**config.mk**
```make
export PLATFORM = asap7
export DESIGN_NAME = adder_bist_engine
export DESIGN_NICKNAME = d
export VERILOG_FILES = /design/src/rtl/adder_bist_engine.sv
export SDC_FILE = /design/constraint.sdc
export NUM_CORES = 1
export LEC_CHECK = 0
export BUFFER_PORTS_ARGS = -buffer_cell BUFx2_ASAP7_75t_R
export CAP_MARGIN = 20
export CORE_ASPECT_RATIO = 1.4
export CORE_UTILIZATION = 53
export CORNER = WC
export CTS_CLUSTER_SIZE = 28
export DETAILED_ROUTE_END_ITERATION = 10
export HOLD_SLACK_MARGIN = 10.0
export PLACE_DENSITY = 0.89
export SKIP_CTS_REPAIR_TIMING = 1
export SLEW_MARGIN = 20
export SYNTH_ARGS = -nofsm -noshare
export SYNTH_HDL_FRONTEND = slang
export SYNTH_SLANG_ARGS = --single-unit
export TNS_END_PERCENT = 10
```
**constraint.sdc**
```tcl
# times in ps, capacitances in fF
create_clock -name clk -period 660 [get_ports clk]
set_clock_uncertainty 5 [all_clocks]
set_input_delay 132 -clock clk [delete_from_list [all_inputs] [get_ports clk]]
set_output_delay 132 -clock clk [all_outputs]
set_load 0.5 [all_outputs]
```
**src/rtl/adder_bist_engine.sv**
```systemverilog
// BIST engine for a combinational WIDTH-bit adder: LFSR operand generation, sum checking and
// error counting. Optional first-failure capture is enabled by ADDER_BIST_FAIL_CAPTURE_EN.
module adder_bist_engine #(
   parameter int unsigned WIDTH   = 16,
   parameter int unsigned NUM_VEC = 100000,
   parameter logic [31:0] SEED_A  = 32'h1234_5678,
   parameter logic [31:0] SEED_B  = 32'h9ABC_DEF0,
   parameter int unsigned CNT_W   = 32
) (
   input  logic             clk,
   input  logic             rst_n,
   input  logic             start,
   output logic [WIDTH-1:0] dut_a,
   output logic [WIDTH-1:0] dut_b,
   input  logic [WIDTH:0]   dut_s,
   output logic             busy,
   output logic             done,
   output logic             pass,
   output logic [CNT_W-1:0] vec_count,
   output logic [CNT_W-1:0] err_count,
   output logic [WIDTH-1:0] fail_a,
   output logic [WIDTH-1:0] fail_b,
   output logic [WIDTH:0]   fail_s
);

   localparam logic [31:0] LFSR_MASK = 32'h8020_0003;
   localparam logic [31:0] SEED_A_S  = (SEED_A == 32'h0) ? 32'h1 : SEED_A;
   localparam logic [31:0] SEED_B_S  = (SEED_B == 32'h0) ? 32'h1 : SEED_B;
   localparam int unsigned LW        = $clog2(NUM_VEC + 1);

   typedef enum logic [2:0] {StIdle, StLaunch0, StRun, StDrain, StDone} state_e;

   state_e           state_q, state_d;
   logic [31:0]      lfsr_a_q, lfsr_a_d, lfsr_b_q, lfsr_b_d;
   logic [WIDTH-1:0] a_q, a_d, b_q, b_d;
   logic [WIDTH:0]   exp_q, exp_d;
   logic [LW-1:0]    launch_q, launch_d;
   logic [CNT_W-1:0] vec_q, vec_d, err_q, err_d;
   logic             clear, launch, compare, mismatch;

   function automatic logic [31:0] lfsr_step(input logic [31:0] v);
      return {1'b0, v[31:1]} ^ (v[0] ? LFSR_MASK : 32'h0);
   endfunction

   assign clear    = ((state_q == StIdle) || (state_q == StDone)) && start;
   assign launch   = (state_q == StLaunch0) || (state_q == StRun);
   assign compare  = (state_q == StRun) || (state_q == StDrain);
   assign mismatch = compare && (dut_s != exp_q);

   always_comb begin
      state_d  = state_q;
      launch_d = launch_q;
      unique case (state_q)
         StIdle, StDone: begin
            if (start) state_d = StLaunch0;
         end
         StLaunch0: begin
            launch_d = LW'(1);
            state_d  = (NUM_VEC == 1) ? StDrain : StRun;
         end
         StRun: begin
            launch_d = launch_q + LW'(1);
            if (launch_d == LW'(NUM_VEC)) state_d = StDrain;
         end
         StDrain: state_d = StDone;
         default: state_d = StIdle;
      endcase
   end

   always_comb begin
      lfsr_a_d = lfsr_a_q;
      lfsr_b_d = lfsr_b_q;
      a_d      = a_q;
      b_d      = b_q;
      exp_d    = exp_q;
      vec_d    = vec_q;
      err_d    = err_q;
      if (clear) begin
         lfsr_a_d = SEED_A_S;
         lfsr_b_d = SEED_B_S;
         vec_d    = '0;
         err_d    = '0;
      end
      if (launch) begin
         a_d      = lfsr_a_q[WIDTH-1:0];
         b_d      = lfsr_b_q[WIDTH-1:0];
         // Full WIDTH+1-bit reference so the carry-out is checked too
         exp_d    = {1'b0, lfsr_a_q[WIDTH-1:0]} + {1'b0, lfsr_b_q[WIDTH-1:0]};
         lfsr_a_d = lfsr_step(lfsr_a_q);
         lfsr_b_d = lfsr_step(lfsr_b_q);
      end
      if (compare) vec_d = vec_q + CNT_W'(1);
      if (mismatch && (err_q != '1)) err_d = err_q + CNT_W'(1);
   end

   always_ff @(posedge clk or negedge rst_n) begin
      if (!rst_n) begin
         state_q  <= StIdle;
         lfsr_a_q <= SEED_A_S;
         lfsr_b_q <= SEED_B_S;
         a_q      <= '0;
         b_q      <= '0;
         exp_q    <= '0;
         launch_q <= '0;
         vec_q    <= '0;
         err_q    <= '0;
      end else begin
         state_q  <= state_d;
         lfsr_a_q <= lfsr_a_d;
         lfsr_b_q <= lfsr_b_d;
         a_q      <= a_d;
         b_q      <= b_d;
         exp_q    <= exp_d;
         launch_q <= launch_d;
         vec_q    <= vec_d;
         err_q    <= err_d;
      end
   end

   assign dut_a     = a_q;
   assign dut_b     = b_q;
   assign busy      = (state_q == StLaunch0) || (state_q == StRun) || (state_q == StDrain);
   assign done      = (state_q == StDone);
   assign pass      = done && (err_q == '0);
   assign vec_count = vec_q;
   assign err_count = err_q;

`ifdef ADDER_BIST_FAIL_CAPTURE_EN
   logic [WIDTH-1:0] fail_a_q, fail_a_d, fail_b_q, fail_b_d;
   logic [WIDTH:0]   fail_s_q, fail_s_d;

   // err_q never wraps back to zero, so zero means no earlier mismatch in this run
   always_comb begin
      fail_a_d = fail_a_q;
      fail_b_d = fail_b_q;
      fail_s_d = fail_s_q;
      if (clear) begin
         fail_a_d = '0;
         fail_b_d = '0;
         fail_s_d = '0;
      end else if (mismatch && (err_q == '0)) begin
         fail_a_d = a_q;
         fail_b_d = b_q;
         fail_s_d = dut_s;
      end
   end

   always_ff @(posedge clk or negedge rst_n) begin
      if (!rst_n) begin
         fail_a_q <= '0;
         fail_b_q <= '0;
         fail_s_q <= '0;
      end else begin
         fail_a_q <= fail_a_d;
         fail_b_q <= fail_b_d;
         fail_s_q <= fail_s_d;
      end
   end

   assign fail_a = fail_a_q;
   assign fail_b = fail_b_q;
   assign fail_s = fail_s_q;
`else
   assign fail_a = '0;
   assign fail_b = '0;
   assign fail_s = '0;
`endif

endmodule

```
==> flow_summary.yaml, run 1 <==
status:
  status: "completed"
die:
  num_rows: 75
  dieHeight_um: 22.6
  ioPinCount: 168
  core_area_sq_um: 296
  start_util: 0.542
  dieArea_sq_um: 378
  die_width_um: 16.7
route:
  via_per_inst: 7.11
  wl_um: 3170
  num_vias: 11349
  first_pass_iters: 4
  wl_per_cell_um: 1.98
  wl_m4_um: 397
  antenna_left: 0
  post-route-drc-count: 0
  m3_length_um: 1670
  wl_m2_um: 1010
  drt_iter0_drc: 337
grt:
  grt_pass1_vias: 10425
  track_usage: 0.101
  grt_busiest_layer: "M2"
  grt_pass1_wl_um: 5090
  gr-total-overflow: 0
  grt_use_m4: 0.0296
  grt_max_degree: 82
  grtUsagem3: 0.214
  grt_use_m2: 0.222
critical_path:
  cp_data_arrival_time_ps: 511
  cp.required_ps: 523
  cp-end-kind: "output port"
  r2r-end: "err_count[29]"
  crit_type: "register to output port"
  cp_max_fo: 4
  r2r_start: "err_count[2]"
  startpoint_type: "register"
  reg2reg_slack_ps: 14
  r2r_cells: 8
synth:
  synth_xor_area_frac: 0.0490
  yosysSeqAreaShare: 0.465
  yosysTopAreaCell: "DFFASRHQNx1"
  synthAdderAreaFrac: 0.0168
  yosys_register_bits: 197
  syn-instance-count: 1127
  synth-simple-area-share: 0.177
  syn_area_sq_um: 161
  synthTopCellsByArea: "DFFASRHQNx1, BUFx2, AOI21x1, AND3x1, AO21x1"
  ys_warn_count: 1
  synth_compound_area_frac: 0.196
  synth_comb_area_leader: "compound AO/OA/AOI/OAI gates"
  ys_types: 39
  postSynthAreaPerCell_sq_um: 0.142
  synth_top_area_share: 0.465
job:
  cap_violations: 0
power:
  ir_drop_v: 0.00460
  powerDensity_nw_per_um2: 7700
  power.total_mw: 1.42
  power.leakage_nw: 1820
place:
  hpwl_um: 2300
  placed_area_sq_um: 179
  io_buffer_count: 118
  routabilityCongestion: 0.591
  place_inst: 1558
clock_network:
  cts_tree: "done"
  cts_made_buffers: 17
  clk_pin_slew_worst_paths_ps: 27
  clk_latency_ps: 129
  cts_buffer_depth: 2
  root_buffer: "BUFx4"
  htree_levels: 4
  clock_sinks: 197
layout:
  final_cell_mix: "DFFASRHQNx1, TIEHIx1, BUFx2"
  fillers: 1378
  nNetsFinal: 1455
  fin_util: 0.624
  layout-drive-gt1-share: 0.268
  fin_area_sq_um: 185
  area_growth_pct: 15.1
  stdcell_count: 1596
  diodes: 0
sta:
  slew_headroom: 0.321
  rsz0062_at_grt: "true"
  finalCritPeriodShare: 0.981
  tightest_slew_ps: 217
  setup_viol: 0
  hold_viol: 0
  slew_viol_final: 0
  fmax_ghz: 1.54
  min_period_ps: 648
worst_hold_path:
  holdCritPathClass: "primary input to async pin"
-- power breakdown --
group / total (mW) / internal (mW) / leakage, nW / switching [mW]
combinational: 0.750 / 0.353 / 1260 / 0.396
clock: 0.219 / 0.119 / 107 / 0.0998
sequential: 0.455 / 0.370 / 457 / 0.0850
-- synthesized netlist by cell type --
cell type,instances
AND5x1,6
AOI21x1,64
BUFx3,8
AO221x1,2
XOR2x2,11
AO22x1,2
BUFx6f,2
OA31x2,2
AND2x2,17
OA21x2,53
OR5x1,10
OR2x2,21
NAND3x1,1
NAND2x2,1
NOR2x1,38
AOI211x1,6
AO21x1,77
OA22x2,2
TIELOx1,1
OAI21x1,47
OA222x2,1
DFFASRHQNx1,197
MAJx2,19
TIEHIx1,1
INVx1,138
NOR3x1,1
OAI22x1,3
NAND2x1,27
AND2x4,1
AO32x1,10
OR3x1,65
OR4x1,29
AND4x1,11
OA211x2,18
AND3x1,81
FAx1,1
BUFx2,114
XNOR2x2,38
OA221x2,1
-- per-layer routing --
metal | part of all wire | vias up
M1 | - | 4138
M2 | 0.32 | 6297
M3 | 0.53 | 832
M4 | 0.13 | 82
M5 | 0.027 | 0
M6 | 0 | 0
M7 | 0 | -
-- per-stage QoR --
stage / TNS [ps] / hold WS (ps) / setup slack (ps)
3_3_place_gp: 0 / 74.5 / 37.1
6_report: 0 / 20.8 / 12.4
5_1_grt: -4.31 / 15.6 / -4.31
4_1_cts: -27.9 / 24.4 / -27.9
3_5_place_dp: 0 / 75.5 / 24.0
2_1_floorplan: -24.8 / 72.7 / -12.5
-- critical path: stages, from the launching register on --
cell         delay, ps
DFFASRHQNx1        108
BUFx10              49
NOR2x2              20
AND5x1              63
AND5x1              67
AND4x1              46
BUFx2               28
-- registers in the layout, summed over array words and instances (netlist names) --
register and count:
dut_a 16, dut_b 16, err_count 32, exp_q 17, launch_q 17, lfsr_a_q 32, lfsr_b_q 32, state_q 3
vec_count 32
-- cell families (layout without fill, tap and decap cells) --
| kind of cell | after synthesis | count (layout) |
|---|---|---|
| AO/OA/AOI/OAI | 288 | 288 |
| XOR/XNOR | 49 | 49 |
| adder cells (fa/ha/maj) | 20 | 20 |
| buffers and inverters | 262 | 337 |
| flip-flops | 197 | 197 |
| other | 2 | 246 |
| AND/OR/NAND/NOR | 309 | 309 |
-- worst max-delay path by stage --
stage,to,start,slack [ps]
finish,pass,state_q[2],12
global route,pass,state_q[2],-4
CTS,pass,state_q[2],-28
detailed placement,err_count[29],err_count[2],24
global placement,err_count[29],err_count[2],37
floorplan,err_count[23],err_count[3],-12
-- cell type report --
cell class                 count  area, sq um  share of cell area
clock buffer                  24         4.64              0.0251
clock inverter                 7        0.904             0.00489
inverter                     138         6.07              0.0328
multi-input combinational    666         70.5               0.382
sequential                   197         74.7               0.404
tap                          150         4.37              0.0237
tie                          246         10.8              0.0582
timing repair buffer         168         12.9              0.0697
(Power assumes the default switching activity.)
==> run 2, diff against run 1 <==
--- a/config.mk
+++ b/config.mk
@@ -5,6 +5,7 @@
 export SDC_FILE = /design/constraint.sdc
 export NUM_CORES = 1
 export LEC_CHECK = 0
+export ABC_AREA = 1
 export BUFFER_PORTS_ARGS = -buffer_cell BUFx2_ASAP7_75t_R
 export CAP_MARGIN = 20
 export CORE_ASPECT_RATIO = 1.4
@@ -13,7 +14,7 @@
 export CTS_CLUSTER_SIZE = 28
 export DETAILED_ROUTE_END_ITERATION = 10
 export HOLD_SLACK_MARGIN = 10.0
-export PLACE_DENSITY = 0.89
+export PLACE_DENSITY = 0.88
 export SKIP_CTS_REPAIR_TIMING = 1
 export SLEW_MARGIN = 20
 export SYNTH_ARGS = -nofsm -noshare
==> run 2 against run 1 <==
  * Clock power decreased by 4%
  * Register-to-register slack improved by 98 ps
  * Hold slack improved by 8.3 ps
  * Fmax increased by 8.9%
  * Setup slack improved by 53 ps
  * Via count decreased by 4.1%
  * Design area increased by 2.7%
  * Sequential share of layout area decreased by 1.1 points
  * Critical path type unchanged
  * Largest power group is now the clock network
==> flow_summary.yaml, run 2 <==
worst_hold_path:
  holdCritPathClass: "primary input to async pin"
place:
  io_buffer_count: 118
  routabilityCongestion: 0.549
  hpwl_um: 2350
clock_network:
  cts_tree: "done"
  clk_latency_ps: 130
  cts_buffer_depth: 2
  clk_pin_slew_worst_paths_ps: 27
  cts_made_buffers: 17
  root_buffer: "BUFx4"
  clock_sinks: 197
  htree_levels: 4
layout:
  layout-drive-gt1-share: 0.229
  area_growth_pct: 13.9
  diodes: 0
  seqCellArea_sq_um: 74.7
  multi_input_area_sq_um: 75.0
  final_cell_mix: "DFFASRHQNx1, TIEHIx1, INVx1"
  nNetsFinal: 1503
  fillers: 1455
  fin_util: 0.612
grt:
  grt_pass1_wl_um: 4990
  grt_max_degree: 62
  track_usage: 0.0966
  grt_pass1_vias: 10299
  gr-total-overflow: 0
power:
  ir_drop_v: 0.00132
  pwr-share-seq: 0.465
  clkPwrFrac: 0.467
  switching_share: 0.283
  powerDensity_nw_per_um2: 2370
  switchingPower_uw: 127
  cell_internal_pwr_uw: 320
  power.leakage_nw: 2220
  combPwrFrac: 0.068
sta:
  hold_ws_ps: 29.1
  min_period_ps: 595
  fin_setup_tns_ps: 0
  tightest_slew_ps: 222
  setup_viol: 0
  slew_viol_final: 0
  hold_viol: 0
  slew_headroom: 0.305
  finalCritPeriodShare: 0.901
  fmax_ghz: 1.68
  rsz0062_at_grt: "false"
status:
  status: "completed"
critical_path:
  cp_data_arrival_time_ps: 458
  startpoint_type: "register"
  crit_type: "register to output port"
  crit_chain: "AND4x1 -> AND5x1 -> AND4x1 -> BUFx2"
  worst-path-buf-inv: 1
  critical_path_cell_count: 4
  crit_family: "simple AND/OR/NAND/NOR gates"
  cpMaxStageDelayCell: "DFFASRHQNx1"
  cp_max_fo: 6
  slowest_delay_ps: 130
  cp.required_ps: 523
  r2r_cells: 8
  cp_common_cell: "AND4x1"
  cp-end-kind: "output port"
synth:
  netlist_top_cells_count: "DFFASRHQNx1, INVx1, NOR2x1"
  ys_warn_count: 1
  syn-instance-count: 1183
  syn_area_sq_um: 167
  postSynthAreaPerCell_sq_um: 0.141
  yosysMostFrequentCell: "DFFASRHQNx1"
  synth_top_area_share: 0.448
  yosysTopAreaCell: "DFFASRHQNx1"
  yosys_register_bits: 197
  async_flop_share: 1.00
  synthTopCellsByArea: "DFFASRHQNx1, NOR2x1, NAND2x1, XOR2x2, INVx1"
  synth_flop_cell: "DFFASRHQNx1"
  ys_types: 42
  yosysSeqAreaShare: 0.448
die:
  dieHeight_um: 23.0
  dieArea_sq_um: 390
  start_util: 0.538
  num_rows: 77
  core_area_sq_um: 310
  ioPinCount: 168
  die_width_um: 17.0
job:
  cap_violations: 0
route:
  num_vias: 10883
  via_per_inst: 6.60
  post-route-drc-count: 0
  antenna_left: 0
  wl_per_cell_um: 1.87
  drt_iter0_drc: 262
  wl_um: 3080
  first_pass_iters: 4
==> run 2: path summary, 6_finish.rpt <==
check | startpoint | to | slack [ps]
max in group asynchronous | rst_n | lfsr_b_q[4] | 399
hold reg to reg | lfsr_a_q[31] | lfsr_a_q[30] | 76
hold / removal | rst_n | vec_count[16] | 29
setup / recovery | err_count[0] | pass | 65
setup reg to reg | err_count[0] | err_count[25] | 112
min in group clk | start | state_q[2] | 64
==> run 2: kinds of logic (layout without fill, tap and decap cells) <==
logic type / Yosys count / count (layout) / share of synthesized area
fa+ha+maj: 5 / 5 / 0.00438
compound gates: 265 / 265 / 0.183
simple gates: 350 / 350 / 0.197
flops: 197 / 197 / 0.448
other cells: 2 / 246 / 0.000525
xor+xnor: 69 / 69 / 0.0664
buf+inv: 295 / 362 / 0.101
==> run 2: worst register-to-register path, stage delays in order, from the launching register on <==
cell and delay (ps):
DFFASRHQNx1 130, NOR2x2 48, AND2x4 44, NAND2x2 35
NOR3x2 57, AND4x2 52, NOR2x2 50, INVx8 54
OAI22x1 36
==> run 2: power by group through the flow <==
stage	logic, mW	registers [mW]	clock network, mW
6_report	0.0304	0.209	0.210
5_1_grt	0.0327	0.209	0.219
2_1_floorplan	0.0221	0.213	0
3_5_place_dp	0.0298	0.214	0
3_3_place_gp	0.0295	0.214	0
4_1_cts	0.0299	0.209	0.211
==> run 2: through the flow <==
stage / worst slack (ps) / power (mW) / cell area [sq um] / cells
after floorplan: 162 / 0.235 / 177 / 1427
after global placement: 130 / 0.243 / 184 / 1614
after detailed placement: 120 / 0.243 / 184 / 1614
after CTS: 58.8 / 0.450 / 189 / 1645
after global routing: 48.2 / 0.461 / 190 / 1648
final: 65.1 / 0.449 / 190 / 1648
==> run 2: cell type report <==
class | count | area share
Clock inverter | 10 | 0.00784
Timing Repair Buffer | 136 | 0.0553
Tie cell | 246 | 0.0567
Multi-Input combinational cell | 689 | 0.395
Tap cell | 154 | 0.0237
Clock buffer | 21 | 0.0211
Inverter | 195 | 0.0465
Sequential cell | 197 | 0.394
==> run 2: layer usage <==
| metal | share of wire | routed length (um) | GRT usage | vias up |
|---|---|---|---|---|
| M7 | 0 | 0 | 0 | - |
| M6 | 0 | 0 | 0 | 0 |
| M5 | 0.026 | 81 | 0.0244 | 2 |
| M4 | 0.12 | 355 | 0.0281 | 92 |
| M3 | 0.54 | 1650 | 0.209 | 706 |
| M2 | 0.32 | 989 | 0.209 | 5996 |
| M1 | - | - | - | 4087 |
==> run 3, diff against run 2 <==
--- a/config.mk
+++ b/config.mk
@@ -8,13 +8,15 @@
 export ABC_AREA = 1
 export BUFFER_PORTS_ARGS = -buffer_cell BUFx2_ASAP7_75t_R
 export CAP_MARGIN = 20
+export CELL_PAD_IN_SITES_DETAIL_PLACEMENT = 1
+export CELL_PAD_IN_SITES_GLOBAL_PLACEMENT = 1
 export CORE_ASPECT_RATIO = 1.4
-export CORE_UTILIZATION = 53
+export CORE_UTILIZATION = 43
 export CORNER = WC
 export CTS_CLUSTER_SIZE = 28
 export DETAILED_ROUTE_END_ITERATION = 10
 export HOLD_SLACK_MARGIN = 10.0
-export PLACE_DENSITY = 0.88
+export PLACE_DENSITY = 0.89
 export SKIP_CTS_REPAIR_TIMING = 1
 export SLEW_MARGIN = 20
 export SYNTH_ARGS = -nofsm -noshare
==> run 3 against run 2 <==
  * Final cell count up 0.91%
  * Sequential power about the same
  * Utilization down 11 points
  * Non-clock buffer count down 2
  * Flip-flop and latch count unchanged
  * Die area up 21%
  * Fmax up 2.8%
  * Critical path type unchanged
  * Critical endpoint unchanged
==> flow_summary.yaml, run 3 (synthesis results as in run 2) <==
die:
  num_rows: 85
  core_area_sq_um: 380
  dieArea_sq_um: 471
  dieHeight_um: 25.3
  start_util: 0.438
  die_width_um: 18.6
  ioPinCount: 168
sta:
  worst_slack_ps: 81.2
  min_period_ps: 579
  finalCritPeriodShare: 0.877
  fmax_ghz: 1.73
  setup_viol: 0
  rsz0062_at_grt: "false"
  tightest_slew_ps: 232
  fin_setup_tns_ps: 0
  hold_ws_ps: 17.8
  hold_viol: 0
  slew_viol_final: 0
  slew_headroom: 0.276
route:
  via_per_inst: 6.64
  num_vias: 11047
  post-route-drc-count: 0
  antenna_left: 0
  drt_iter0_drc: 239
  first_pass_iters: 4
  wl_um: 3500
  wl_per_cell_um: 2.10
status:
  status: "completed"
clock_network:
  cts_buffer_depth: 2
  cts_tree: "done"
  clk_latency_ps: 118
  root_buffer: "BUFx8"
  clk_pin_slew_worst_paths_ps: 21
  cts_made_buffers: 17
  htree_levels: 4
  clock_sinks: 197
critical_path:
  r2r_start: "err_count[10]"
  slowest_delay_ps: 129
  cp_data_arrival_time_ps: 442
  cp_max_fo: 6
  crit_type: "register to output port"
  crit_end: "pass"
  startpoint_type: "register"
  reg2reg_slack_ps: 96
  crit_start: "err_count[0]"
  r2r-end: "err_count[20]"
  crit_chain: "AND4x1 -> AND5x1 -> AND4x1 -> BUFx2"
  cp-end-kind: "output port"
  cp.required_ps: 523
  r2r_cells: 9
  cp_common_cell: "AND4x1"
  cpMaxStageDelayCell: "DFFASRHQNx1"
power:
  power.total_uw: 518
  power.leakage_nw: 2260
  ir_drop_v: 0.00205
  powerDensity_nw_per_um2: 2690
job:
  cap_violations: 0
layout:
  nNetsFinal: 1501
  multi_input_area_sq_um: 75.0
  stdcell_count: 1663
  seqCellArea_sq_um: 74.7
  diodes: 0
  fillers: 2585
  layout-drive-gt1-share: 0.228
  final_cell_mix: "DFFASRHQNx1, TIEHIx1, INVx1"
  area_growth_pct: 15.6
worst_hold_path:
  holdCritPathClass: "primary input to async pin"
grt:
  gr-total-overflow: 0
  grt_pass1_vias: 11029
  track_usage: 0.0905
  grt_max_degree: 72
  grt_pass1_wl_um: 5590
place:
  dpl_worst_slack_ps: 106
  io_buffer_count: 118
  place_inst: 1631
  routabilityCongestion: 0.556
  hpwl_um: 2640
-- run 3: cell types whose count changed in the layout (fill, tap and decap cells not counted), moves of 2 or more --
cell,delta
INVx4,-2
BUFx10,-17
CKINVDCx10,+2
INVx5,+3
BUFx16f,+16
-- run 3: area by class of cell --
| class | instances | share of cell area |
|---|---|---|
| clock buffer | 18 | 0.0286 |
| multi-input combinational | 689 | 0.390 |
| inverter | 195 | 0.0458 |
| tie | 246 | 0.0559 |
| tap | 170 | 0.0258 |
| sequential | 197 | 0.388 |
| timing repair buffer | 134 | 0.0529 |
| clock inverter | 14 | 0.0133 |
-- run 3: worst max-delay path: cells and delay by family, from the launching register on --
family,cells,cell delay (ps)
flops,1,129
buf+inv,1,28
simple gates,3,169
-- run 3: worst min path at each step --
| stage | endpoint | cells past startpoint | slack (ps) | from |
|---|---|---|---|---|
| after CTS | lfsr_a_q[27] | 1 | 18 | rst_n |
| after global placement | lfsr_b_q[30] | 1 | 79 | lfsr_b_q[31] |
| after floorplan | lfsr_a_q[30] | 1 | 76 | lfsr_a_q[31] |
| after detailed placement | lfsr_a_q[30] | 1 | 82 | lfsr_a_q[31] |
| after global routing | lfsr_a_q[27] | 1 | 12 | rst_n |
| final | lfsr_a_q[27] | 1 | 18 | rst_n |
-- run 3: metrics by stage --
step	util	cell area, sq um
detailed placement	0.485	184
CTS	0.506	192
global placement	0.485	184
finish	0.506	192
global route	0.506	192
floorplan	-	177
-- run 3: metal layers --
metal  GRT usage  wire (um)  vias up
M7             0          0        -
M2         0.184       1180     6333
M6             0          0        0
M1             -          -     4084
M3         0.207       1950      551
M5        0.0186         71        0
M4        0.0272        294       79
-- run 3: power by group --
group          internal (mW)  switching, mW  total [mW]
combinational        0.00985         0.0190      0.0305
clock                  0.153          0.125       0.278
sequential             0.205        0.00405       0.209
total                  0.368          0.148       0.518
